`src/rtl/layer_requant_bridge.sv`:
```
// layer_requant_bridge: round/shift/saturate eight int16 lanes to int8 and buffer them in a FIFO.
// Define LAYER_REQUANT_SATCNT_EN to add the sat_count output.
module layer_requant_bridge #(
  parameter int SHIFT = 4,
  parameter int DEPTH = 4
) (
  input  logic                     clk,
  input  logic                     reset,
  input  logic                     valid_in,
  input  logic [15:0]              y0,
  input  logic [15:0]              y1,
  input  logic [15:0]              y2,
  input  logic [15:0]              y3,
  input  logic [15:0]              y4,
  input  logic [15:0]              y5,
  input  logic [15:0]              y6,
  input  logic [15:0]              y7,
  output logic [7:0]               x0,
  output logic [7:0]               x1,
  output logic [7:0]               x2,
  output logic [7:0]               x3,
  output logic [7:0]               x4,
  output logic [7:0]               x5,
  output logic [7:0]               x6,
  output logic [7:0]               x7,
  output logic                     valid_out,
  input  logic                     ready_in,
  output logic [$clog2(DEPTH):0]   count,
  output logic                     overflow
`ifdef LAYER_REQUANT_SATCNT_EN
  ,
  output logic [15:0]              sat_count
`endif
);
  localparam int AW = $clog2(DEPTH);
  localparam logic [AW:0] FULL = (AW+1)'(DEPTH);
  localparam logic signed [16:0] RND = (17'sd1 <<< SHIFT) >>> 1;
  localparam logic signed [16:0] QMAX = 17'sd127;
  localparam logic signed [16:0] QMIN = -17'sd128;
  logic [15:0] y [8];
  logic [7:0] q_c [8];
  logic [7:0] sat_c;
  assign y = '{y0, y1, y2, y3, y4, y5, y6, y7};
  genvar i;
  for (i = 0; i < 8; i++) begin : g_lane
    logic signed [16:0] t, s;
    assign t = $signed({y[i][15], y[i]}) + RND;
    assign s = t >>> SHIFT;
    assign sat_c[i] = (s > QMAX) || (s < QMIN);
    assign q_c[i] = s > QMAX ? 8'h7f : s < QMIN ? 8'h80 : s[7:0];
  end
  logic [63:0] q1;
  logic        s1_valid;
  always_ff @(posedge clk or negedge reset) begin
    if (!reset) begin
      s1_valid <= 1'b0;
      q1 <= '0;
    end else begin
      s1_valid <= valid_in;
      if (valid_in) q1 <= {q_c[7], q_c[6], q_c[5], q_c[4], q_c[3], q_c[2], q_c[1], q_c[0]};
    end
  end
  logic [63:0]   mem [DEPTH];
  logic [AW-1:0] wr_ptr, rd_ptr;
  logic          full, pop, push;
  assign full = count == FULL;
  assign valid_out = |count;
  assign pop = valid_out & ready_in;
  // a pop on the same edge frees the slot, so a full FIFO still accepts the push
  assign push = s1_valid & (~full | pop);
  always_ff @(posedge clk) begin
    if (push) mem[wr_ptr] <= q1;
  end
  always_ff @(posedge clk or negedge reset) begin
    if (!reset) begin
      wr_ptr <= '0;
      rd_ptr <= '0;
      count <= '0;
      overflow <= 1'b0;
    end else begin
      if (push) wr_ptr <= wr_ptr + AW'(1);
      if (pop) rd_ptr <= rd_ptr + AW'(1);
      count <= count + (AW+1)'(push) - (AW+1)'(pop);
      overflow <= overflow | (s1_valid & full & ~pop);
    end
  end
  assign {x7, x6, x5, x4, x3, x2, x1, x0} = valid_out ? mem[rd_ptr] : 64'd0;
`ifdef LAYER_REQUANT_SATCNT_EN
  always_ff @(posedge clk or negedge reset) begin
    if (!reset) sat_count <= '0;
    else if (valid_in && |sat_c && sat_count != 16'hffff) sat_count <= sat_count + 16'd1;
  end
`endif
endmodule

```
`config.mk`:
```
export PLATFORM = asap7
export DESIGN_NAME = layer_requant_bridge
export DESIGN_NICKNAME = d
export VERILOG_FILES = /design/src/rtl/layer_requant_bridge.sv
export SDC_FILE = /design/constraint.sdc
export NUM_CORES = 1
export LEC_CHECK = 0
export BUFFER_PORTS_ARGS = -buffer_cell BUFx4_ASAP7_75t_R
export CAP_MARGIN = 10
export CORE_UTILIZATION = 54
export CORNER = TC
export DETAILED_ROUTE_END_ITERATION = 8
export GPL_TIMING_DRIVEN = 0
export HOLD_SLACK_MARGIN = 3.0
export PLACE_DENSITY = 0.76
export REMOVE_ABC_BUFFERS = 1
export SLEW_MARGIN = 20
export SYNTH_ARGS = -nofsm -noshare
export SYNTH_HDL_FRONTEND = slang
export SYNTH_SLANG_ARGS = --single-unit
```
`constraint.sdc`:
```
# times in ps, capacitances in fF
create_clock -name clk -period 307 [get_ports clk]
set_input_delay 76.75 -clock clk [delete_from_list [all_inputs] [get_ports clk]]
set_output_delay 76.75 -clock clk [all_outputs]
set_load 3 [all_outputs]
```
[After elaboration in Yosys (flattened, before gate mapping)]
Memory sizes are Yosys's and may differ from the RTL's.
Cells that the tools add are included.
Storage, ports and cells
  bits in read-only memories: 0
  logic and storage cells: 64
  memories kept: 1
  output and inout port bits: 69
  RAM bits: 256
  latch bits: 0
  bits of input ports: 132
  register bits after elaboration: 73
Operators by class
  bitwise logic cells: 8
  multipliers: 0
  multiplexer cells: 19
  magnitude comparators: 16
  divide/modulo/power cells: 0
  reduce and logical (&&, ||, !) cells: 1
  equality and inequality tests: 1
  shifts and indexed selects: 0
  add/subtract/negate cells: 12
Memories
  mem: depth 4, width 64, rd ports 1, clocked after memory_dff 0, wr ports 1, RTL line 63  | logic [63:0] mem [DEPTH];
Operators by type and width (count)
  $add 16x5->17 const B: 8
  $mux 8: 16
  $gt 13x8->1 const B: 8
  $lt 13x8->1 const B: 8
  $mux 64: 1
  $add 2x1->2 const B: 2
  $and 1x1->1: 4
  $add 3x1->3: 1
  $eq 3x3->1 const B: 1
  $reduce_or 3->1: 1
  $sub 3x1->3: 1
  $mux 1: 2
  $not 1->1: 2
  $or 1x1->1: 2

[Longest topological paths before layout]
Gate-level depths: netlist (run 1).
  word-level depth: 6
  gate-level depth with buffers: 8
  mapped depth without buffers: 6

[Least setup slack after synthesis (run 1)]
OpenSTA, ideal clock, no wires.
  path kind: reg2out
  start point: register count[0]
  end point: output x6[6]
  setup slack: -4.3 ps
  data arrival time: 234.6 ps
  data required time: 230.2 ps
  stages on the path, launching flop included: 6
  buffers on the path: 2
  path through: DFFASRHQNx1 -> NAND2x1 -> OR2x2 -> BUFx2 -> BUFx2 -> OA21x2
Between the ends
  word-level cells in the longest chain between the ends: 2
RTL lines
  from (decl): RTL line 28  | output logic [$clog2(DEPTH):0] count,
  from (signal assigned): RTL line 83  | count <= count + (AW+1)'(push) - (AW+1)'(pop);
  $reduce_or 3->1: RTL line 67  | assign valid_out = |count;
  net valid_out: RTL line 26  | output logic valid_out,
  $mux 64: RTL line 87  | assign {x7, x6, x5, x4, x3, x2, x1, x0} = valid_out ? mem[rd_ptr] : 64'd0;
  to (decl): RTL line 24  | output logic [7:0] x6,
The timed path passes the listed nets, and every way through them passes these cells.

[Worst setup path in the final report (run 1)]
  start point: register rd_ptr[0]
  end point: output x2[1]
Between the ends
  word-level cells in the longest chain between the ends: 2
RTL lines
  from (decl): RTL line 64  | logic [AW-1:0] wr_ptr, rd_ptr;
  from (signal assigned): RTL line 82  | if (pop) rd_ptr <= rd_ptr + AW'(1);
  $mem_v2 4x64
  $mux 64: RTL line 87
  to (decl): RTL line 20  | output logic [7:0] x2,
No other way between the ends.

==> flow_summary_export.csv, run 1 <==
group,metric,value,unit
status,outcome,"finished, violations left",
yosys,synth_area_leaders,"DFFHQNx1 31%, DFFASRHQNx1 11%, NAND2x1 11%",
power_and_ir_drop,peakVddDrop,0.0108,V
yosys,synth_area_leader_cell,"DFFHQNx1",
worst_setup_path,cp-end-kind,"primary output",
routing,drt_wl_total,5740,µm
floorplanning,fp.dieH,23.2,µm
floorplanning,initial_utilization,0.544,
cells_and_area,nets,2338,
global_route,grt_overflow,0,
worst_setup_path,cp_max_fo,5,
yosys,ys_warn_count,1,
yosys,ys_seq_area_frac,0.422,
placed_design,routabilityCongestion,0.520,
sta,slew_headroom,0.245,
routing,route.detailed.wl_per_inst,2.40,µm
sta,period_minus_slack,475,ps
sta,hold_viol_final,0,
worst_setup_path,timing.rr.start,"count[2]$_DFF_PN0_",
worst_setup_path,cp_top_family,"buffers and inverters",
power_and_ir_drop,power.total,8.27,mW
floorplanning,die_area,538,µm²
run,maxCapViolCount,0,
worst_setup_path,crit_arrival,398,ps
yosys,async_reset_ff_frac,0.222,
routing,vias_per_cell,7.50,
yosys,syn_avg_cell_area,0.133,µm²
worst_setup_path,r2r-end,"mem[3][24]$_DFFE_PP_",
sta,fin_skew,6.25,ps
global_route,grt_pass1_wl,8610,µm
worst_setup_path,startpoint_type,"register",
placed_design,dp_hpwl,3410,µm
yosys,synth_area,243,µm²
cells_and_area,areaGrowthSynthToFinish,29.5,%
sta,setup-violations-final,172,
cells_and_area,drive_gt1_frac,0.521,
worst_setup_path,path_depth,12,
routing,ant_nets,0,
worst_setup_path,rrSetupSlack,-17,ps
floorplanning,die_w,23.2,µm
yosys,netlist.area_leader.share,0.308,
floorplanning,coreArea,446,µm²
clocking,cts_sinks,329,
sta,fmax,2110,MHz
yosys,synth_most_common_cell,"NAND2x1",
routing,dr.pass1.iters,4,
sta,tightestPinTransition,242,ps
global_route,grt_max_degree,74,
floorplanning,placementRows,78,
sta,drv_slew,0,
floorplanning,io_pins,201,
sta,period_share,1.55,
cells_and_area,n_antenna_cell,0,
sta,setup_slack,-168,ps
worst_setup_path,critPathMaxStageDelay,63,ps
routing,drt_iter0_drc,288,
clocking,cts_max_level,2,
worst_setup_path,cp.required,230,ps
global_route,grtUsageTotal,0.124,
sta,holdWs,4.93,ps
worst_setup_path,critPathKind,"reg -> out",
worst_setup_path,cp_slowest_cell,"DFFASRHQNx1",
clocking,clkSlewWorstSetupHoldPaths,15,ps
clocking,root_buffer,"BUFx4",
yosys,synth_common_cells,"316 x NAND2x1, 256 x DFFHQNx1, 248 x OA21x2",
routing,vias,17900,
yosys,syn_inst,1819,
power_and_ir_drop,p_leak,302,nW
clocking,cts_buffer_depth,3,
worst_setup_path,crit_chain,"BUFx6f, BUFx12f, BUFx12f, BUFx3, BUFx6f, BUFx6f, BUFx12f, BUFx12f, NAND2x1, OA211x2, OA21x2, BUFx6f",
yosys,ys_ff_latch,329,
global_route,grt_pass1_vias,16700,
hold_path,hold_class,"in -> async",
worst_setup_path,worst-path-buf-inv,9,
status,violations,"negative setup slack",
worst_setup_path,r2r_cells,10,
placed_design,portBuffers,176,
power_and_ir_drop,powerDensity,26300,nW/µm²
sta,rsz0062_at_grt,"yes",
clocking,cts_tree,"built",
cells_and_area,final_util,0.705,
yosys,ys.flop_type,"DFFHQNx1",
yosys,synth_cell_type_count,33,
clocking,clock_latency,100,ps
clocking,cts_buffers,41,
routing,drc,0,
-- sequential cells by signal, indices dropped and copies added, names as in the netlist --
name and cells:
q1 64, wr_ptr 2, s1_valid 1, rd_ptr 2
overflow 1, count 3, mem 256
-- per-stage QoR --
stage	worst slack [ps]	std cells	area, µm²	setup TNS, ps
after floorplan	-790	1770	236	-93270
after global placement	-1026	2102	258	-150447
after detailed placement	-185	2173	271	-18724
after CTS	-167	2348	304	-9556
after global routing	-183	2393	314	-11631
final	-168	2393	314	-10126
-- routing by layer --
layer	routed length [µm]	GRT usage	vias to the layer above
M7	0	0	-
M5	170	0.0263	4
M4	612	0.0273	182
M6	7	0	0
M3	2930	0.266	1138
M1	-	-	6734
M2	2010	0.283	9891
-- report_power, final --
part | total, mW | internal (mW) | switching (mW)
sequential | 2.57 | 2.20 | 0.372
clock | 1.03 | 0.577 | 0.458
combinational | 4.66 | 2.72 | 1.94
-- worst max-delay path by stage --
| stage | startpoint | to | slack, ps |
|---|---|---|---|
| global placement | rd_ptr[0]$_DFFE_PN0P_ | x3[3] | -1026 |
| floorplan | rd_ptr[0]$_DFFE_PN0P_ | x0[0] | -790 |
| global route | rd_ptr[0]$_DFFE_PN0P_ | x1[1] | -183 |
| detailed placement | rd_ptr[0]$_DFFE_PN0P_ | x1[1] | -185 |
| finish | rd_ptr[0]$_DFFE_PN0P_ | x2[1] | -168 |
| CTS | rd_ptr[0]$_DFFE_PN0P_ | x1[1] | -167 |
-- layout by cell type (no fill, tap or decap), types with 9 or more instances in the layout --
master | Yosys | layout
BUFx12f | 0 | 70
XOR2x2 | 15 | 15
BUFx2 | 97 | 23
OR3x2 | 7 | 9
NAND2x1 | 316 | 218
TIEHIx1 | 1 | 73
INVx1 | 160 | 155
BUFx16f | 0 | 10
NAND2x2 | 0 | 98
OA21x2 | 248 | 248
OA211x2 | 135 | 135
DFFASRHQNx1 | 73 | 73
BUFx3 | 7 | 64
BUFx8 | 0 | 40
AND4x1 | 25 | 25
AND2x2 | 124 | 121
AND3x1 | 46 | 44
BUFx4 | 0 | 127
BUFx6f | 15 | 107
OR3x1 | 18 | 16
BUFx4f | 2 | 22
XNOR2x2 | 49 | 49
AOI21x1 | 117 | 117
DFFHQNx1 | 256 | 256
AO21x1 | 26 | 26
NOR2x1 | 45 | 45
-- cell type report --
| cell class | count | area, µm² |
|---|---|---|
| Clock inverter | 2 | 0.146 |
| Multi-Input combinational cell | 1208 | 129 |
| Timing Repair Buffer | 392 | 57.5 |
| Sequential cell | 329 | 102 |
| Fill cell | 2072 | 132 |
| Clock buffer | 73 | 9.84 |
| Inverter | 160 | 7.20 |
| Tie cell | 73 | 3.19 |
| Tap cell | 156 | 4.55 |
-- cells by family after synthesis --
group,count (synthesis),synth area share
simple gates,600,0.220
other cells,1,0.000180
flops,329,0.422
compound gates,543,0.244
buf+inv,281,0.0705
fa+ha+maj,1,0.000841
xor+xnor,64,0.0423
-- repair_timing --
action                                  4_1_cts  5_1_grt
cloned                                       33        9
setup buffers                                72       54
endpoints found under the hold margin         1        0
pin swaps                                    40       53
hold buffers                                  1        0
endpoints found under the setup margin      261      191
resized for setup                           294      163
No activity file was read; power rests on OpenSTA's default activity.
==> inputs of run 2 (changes only) <==
SKIP_CTS_REPAIR_TIMING = 1   (was not set)
==> run 2 against run 1 <==
  * The flow still finishes with violations (negative setup slack)
  * Register-to-register slack worse by 18 ps
  * Design area down 1.5%
  * Critical path depth is the same
  * Global-route usage down 1.7 points
  * Routed wire length decreased by 5.0%
  * Critical path type unchanged
  * Critical endpoint is now x1[1]
  * Largest power group unchanged
==> flow_summary_export.csv, run 2 (synthesis results as in run 1) <==
group,metric,value,unit
cells_and_area,nFillCells,2103,
sta,fmax,2070,MHz
worst_setup_path,r2r-end,"mem[3][18]$_DFFE_PP_",
placed_design,portBuffers,176,
sta,rsz0062_at_grt,"yes",
routing,route.detailed.wl_per_inst,2.28,µm
sta,slew_headroom,0.198,
routing,drc,0,
worst_setup_path,rrSetupSlack,-35,ps
routing,wl_m3,2740,µm
cells_and_area,largest_register,"mem",
worst_setup_path,cp.required,230,ps
sta,holdWs,0.985,ps
placed_design,dp.cells,2173,
run,maxCapViolCount,0,
status,violations,"negative setup slack",
cells_and_area,nets,2340,
worst_setup_path,critPathKind,"reg -> out",
global_route,grt_max_degree,74,
sta,drv_slew,0,
clocking,cts_buffers,41,
global_route,grt_overflow,0,
clocking,clkSlewWorstSetupHoldPaths,15,ps
cells_and_area,drive_gt1_frac,0.505,
placed_design,routabilityCongestion,0.520,
floorplanning,die_area,538,µm²
placed_design,dp_hpwl,3410,µm
worst_setup_path,timing.rr.start,"count[0]$_DFF_PN0_",
routing,dr_wl_m4,553,µm
floorplanning,io_pins,201,
cells_and_area,areaGrowthSynthToFinish,27.5,%
cells_and_area,layout.cells.non_filler,2395,
clocking,cts_max_level,2,
status,outcome,"finished, violations left",
sta,fin_skew,7.40,ps
routing,ant_nets,0,
sta,period_share,1.58,
floorplanning,placementRows,78,
cells_and_area,fin_area,309,µm²
hold_path,hold_class,"in -> async",
sta,setup_slack,-177,ps
cells_and_area,mostFrequentLayoutCell,"NAND2x1",
cells_and_area,ff_latch_area,102,µm²
power_and_ir_drop,peakVddDrop,0.0107,V
worst_setup_path,startpoint_type,"register",
floorplanning,initial_utilization,0.544,
routing,wl_m2,2000,µm
cells_and_area,multi_input_area,127,µm²
sta,period_minus_slack,484,ps
worst_setup_path,cp-end-kind,"primary output",
worst_setup_path,crit_arrival,407,ps
clocking,cts_buffer_depth,3,
floorplanning,fp.dieH,23.2,µm
cells_and_area,final_cell_mix,"257 x NAND2x1, 256 x DFFHQNx1, 248 x OA21x2, 154 x INVx1, 153 x BUFx4",
sta,tightestPinTransition,257,ps
floorplanning,coreArea,446,µm²
worst_setup_path,cp_max_fo,7,
clocking,cts_tree,"built",
clocking,root_buffer,"BUFx4",
global_route,grt_pass1_wl,7590,µm
placed_design,postPlaceCellArea,271,µm²
routing,dr.pass1.iters,4,
sta,setup-violations-final,173,
floorplanning,die_w,23.2,µm
power_and_ir_drop,p_leak,296,nW
power_and_ir_drop,powerDensity,25800,nW/µm²
sta,hold_viol_final,0,
routing,vias_per_cell,7.35,
cells_and_area,n_antenna_cell,0,
placed_design,dpl_worst_slack,-185,ps
global_route,grt_pass1_vias,15600,
routing,drt_wl_total,5450,µm
cells_and_area,largest_reg_flops,256,
worst_setup_path,r2r_cells,12,
clocking,clock_latency,100,ps
routing,vias,17600,
worst_setup_path,cp-startpoint,"rd_ptr[0]$_DFFE_PN0P_",
clocking,cts_sinks,329,
global_route,grtUsageTotal,0.107,
routing,drt_iter0_drc,273,
cells_and_area,final_util,0.694,
cells_and_area,reg_top3,"mem: 256 flops, q1: 64 flops, count: 3 flops",
==> run 2: changes by cell type in the layout (fill, tap and decap cells not counted), sizes merged <==
cell | before | now
INV | 162 | 163
BUF | 465 | 466
==> run 2: report_power, final <==
group	leakage, nW	internal [mW]	switching [mW]
clock network	12.7	0.577	0.454
logic	212	2.55	1.84
registers	71.4	2.20	0.354
==> run 2: per-layer routing <==
metal,track usage,share of wire
M7,0,0
M6,0,0
M5,0.0253,0.028
M4,0.0257,0.10
M3,0.223,0.50
M2,0.248,0.37
==> run 2: critical path: stages, from the launching register on <==
cell and delay [ps]:
DFFASRHQNx1 63, BUFx6f 26, BUFx12f 19, BUFx12f 17, BUFx12f 16, BUFx12f 16
BUFx12f 17, BUFx12f 18, BUFx12f 18, NAND2x1 8, OA211x2 35, OA21x2 27
BUFx6f 19
==> run 2: worst max-delay path by stage <==
stage / end / slack [ps] / depth (start not counted)
floorplan: x0[0] / -790 / 2
global placement: x3[3] / -1026 / 3
detailed placement: x1[1] / -185 / 12
CTS: x1[1] / -294 / 12
global route: x7[7] / -191 / 11
finish: x1[1] / -177 / 12
==> run 2: layout make-up <==
class	count	share of cell area
Clock inverter	2	0.000471
Tie cell	73	0.0103
Clock buffer	73	0.0318
Timing Repair Buffer	393	0.178
Inverter	160	0.0231
Tap cell	156	0.0147
Sequential cell	329	0.331
Multi-Input combinational cell	1208	0.411
Timing Repair inverter	1	0.000283
==> run 2: through the flow <==
| stage | total power [mW] | TNS [ps] |
|---|---|---|
| after global routing | 8.21 | -12603 |
| after global placement | 5.26 | -150447 |
| after detailed placement | 6.11 | -18724 |
| final | 7.98 | -10913 |
| after floorplan | 4.81 | -93270 |
| after CTS | 7.11 | -18241 |
==> inputs of run 3 (changes only) <==
==> constraint.sdc (replaced) <==
# times in ps, capacitances in fF
create_clock -name clk -period 307 [get_ports clk]
set_input_delay 30.7 -clock clk [delete_from_list [all_inputs] [get_ports clk]]
set_output_delay 30.7 -clock clk [all_outputs]
set_load 3 [all_outputs]
==> run 3 against run 2 <==
  * The run still ends with negative setup slack unresolved
  * Via count increased by 4.7%
  * Total power grew 0.38%
  * Clock skew up 0.40 ps
  * Setup slack better by 45 ps
  * Design area up 3.3%
  * Register-to-register slack improved by 3 ps
  * Critical path depth did not move
  * Critical endpoint unchanged
==> flow_summary_export.csv, run 3 (synthesis results as in run 1) <==
group,metric,value,unit
floorplanning,die_area,538,µm²
routing,ant_nets,0,
floorplanning,fp.dieH,23.2,µm
placed_design,postPlaceCellArea,271,µm²
global_route,grt_pass1_wl,7590,µm
worst_setup_path,rrSetupSlack,-32,ps
cells_and_area,mostFrequentLayoutCell,"NAND2x1",
power_and_ir_drop,power.total,8.01,mW
cells_and_area,final_cell_mix,"257 x NAND2x1, 256 x DFFHQNx1, 248 x OA21x2, 168 x BUFx2, 156 x INVx1",
cells_and_area,nFillCells,2032,
status,outcome,"finished, violations left",
status,violations,"negative setup slack",
routing,vias,18400,
global_route,grtUsageTotal,0.107,
cells_and_area,fin_area,320,µm²
worst_setup_path,cp_slowest_cell,"DFFASRHQNx1",
cells_and_area,nets,2482,
sta,period_minus_slack,439,ps
run,maxCapViolCount,0,
worst_setup_path,cp.required,276,ps
clocking,cts_buffers,41,
cells_and_area,n_antenna_cell,0,
clocking,clock_latency,101,ps
sta,slew_headroom,0.459,
routing,drt_iter0_drc,258,
clocking,cts_buffer_depth,3,
worst_setup_path,cp-end-kind,"primary output",
sta,hold_viol_final,0,
floorplanning,placementRows,78,
clocking,cts_max_level,2,
power_and_ir_drop,peakVddDrop,0.0108,V
sta,holdWs,5.49,ps
cells_and_area,largest_register,"mem",
routing,vias_per_cell,7.26,
placed_design,dp_hpwl,3410,µm
worst_setup_path,crit_top_cell,"BUFx12f",
cells_and_area,largest_reg_flops,256,
floorplanning,io_pins,201,
cells_and_area,reg_top3,"mem: 256 flops, q1: 64 flops, count: 3 flops",
worst_setup_path,crit_chain,"BUFx6f, BUFx12f, BUFx12f, BUFx12f, BUFx12f, BUFx12f, BUFx12f, BUFx12f, NAND2x1, OA211x2, OA21x2, BUFx6f",
sta,setup_slack,-132,ps
sta,setup-violations-final,128,
hold_path,hold_class,"in -> async",
clocking,clkSlewWorstSetupHoldPaths,16,ps
routing,drt_wl_total,5620,µm
cells_and_area,final_util,0.717,
clocking,root_buffer,"BUFx4",
power_and_ir_drop,p_leak,306,nW
floorplanning,die_w,23.2,µm
routing,route.detailed.wl_per_inst,2.22,µm
global_route,grt_max_degree,74,
routing,dr.pass1.iters,4,
routing,drc,0,
worst_setup_path,crit_arrival,408,ps
floorplanning,coreArea,446,µm²
cells_and_area,drive_gt1_frac,0.533,
sta,drv_slew,0,
sta,fin_skew,7.81,ps
worst_setup_path,cp_max_fo,7,
cells_and_area,multi_input_area,127,µm²
global_route,grt_pass1_vias,15600,
worst_setup_path,critPathMaxStageDelay,63,ps
global_route,grt_overflow,0,
floorplanning,initial_utilization,0.544,
sta,period_share,1.43,
sta,rsz0062_at_grt,"yes",
clocking,cts_tree,"built",
sta,fmax,2280,MHz
placed_design,portBuffers,176,
worst_setup_path,startpoint_type,"register",
worst_setup_path,critPathKind,"reg -> out",
cells_and_area,areaGrowthSynthToFinish,31.8,%
power_and_ir_drop,powerDensity,25000,nW/µm²
placed_design,routabilityCongestion,0.520,
clocking,cts_sinks,329,
sta,tightestPinTransition,173,ps
cells_and_area,ff_latch_area,102,µm²
-- run 3: cell count changes in the layout (fill, tap and decap cells not counted), sizes merged --
cell and delta:
BUF +142
-- run 3: critical path: cells and delay by family, from the launching register on --
kind            cells  cell delay, ps
buf+inv             9             166
flops               1              63
compound gates      2              62
simple gates        1               8
-- run 3: per-layer routing --
metal | routed length [µm] | up-vias | part of all wire | GRT usage
M1 | - | 7022 | - | -
M2 | 2010 | 10100 | 0.36 | 0.248
M3 | 2830 | 1087 | 0.50 | 0.223
M4 | 605 | 173 | 0.11 | 0.0257
M5 | 177 | 0 | 0.031 | 0.0253
M6 | 0 | 0 | 0 | 0
M7 | 0 | - | 0 | 0
-- run 3: area by class of cell --
class,instances,share of cell area
clock buffer,73,0.0308
timing repair buffer,535,0.205
sequential,329,0.320
tap,156,0.0142
inverter,160,0.0223
timing repair inverter,1,0.000274
tie,73,0.00999
clock inverter,2,0.000456
multi-input combinational,1208,0.397
-- run 3: through the flow --
step | setup TNS (ps) | setup slack [ps] | cells
6_report | -7580 | -132 | 2537
3_3_place_gp | -138220 | -980 | 2102
4_1_cts | -15223 | -248 | 2248
3_5_place_dp | -8366 | -139 | 2173
2_1_floorplan | -87331 | -744 | 1770
5_1_grt | -8875 | -146 | 2537
-- run 3: worst paths after layout --
kind,start,depth (start not counted),end
worst max-delay path,rd_ptr[0]$_DFFE_PN0P_,12,x1[1]
worst min-delay path,reset,5,q1[10]$_DFFE_PN0P_
worst max register to register,count[2]$_DFF_PN0_,10,mem[3][24]$_DFFE_PP_
worst min register to register,mem[2][31]$_DFFE_PP_,1,mem[2][31]$_DFFE_PP_
max in group asynchronous,reset,6,count[1]$_DFF_PN0_
min in group clk,y7[4],4,q1[56]$_DFFE_PN0P_
-- run 3: power breakdown --
part | leakage [nW] | internal [mW] | switching [mW]
clock | 12.7 | 0.577 | 0.455
sequential | 71.4 | 2.20 | 0.354
combinational | 222 | 2.57 | 1.85
total | 306 | 5.35 | 2.65
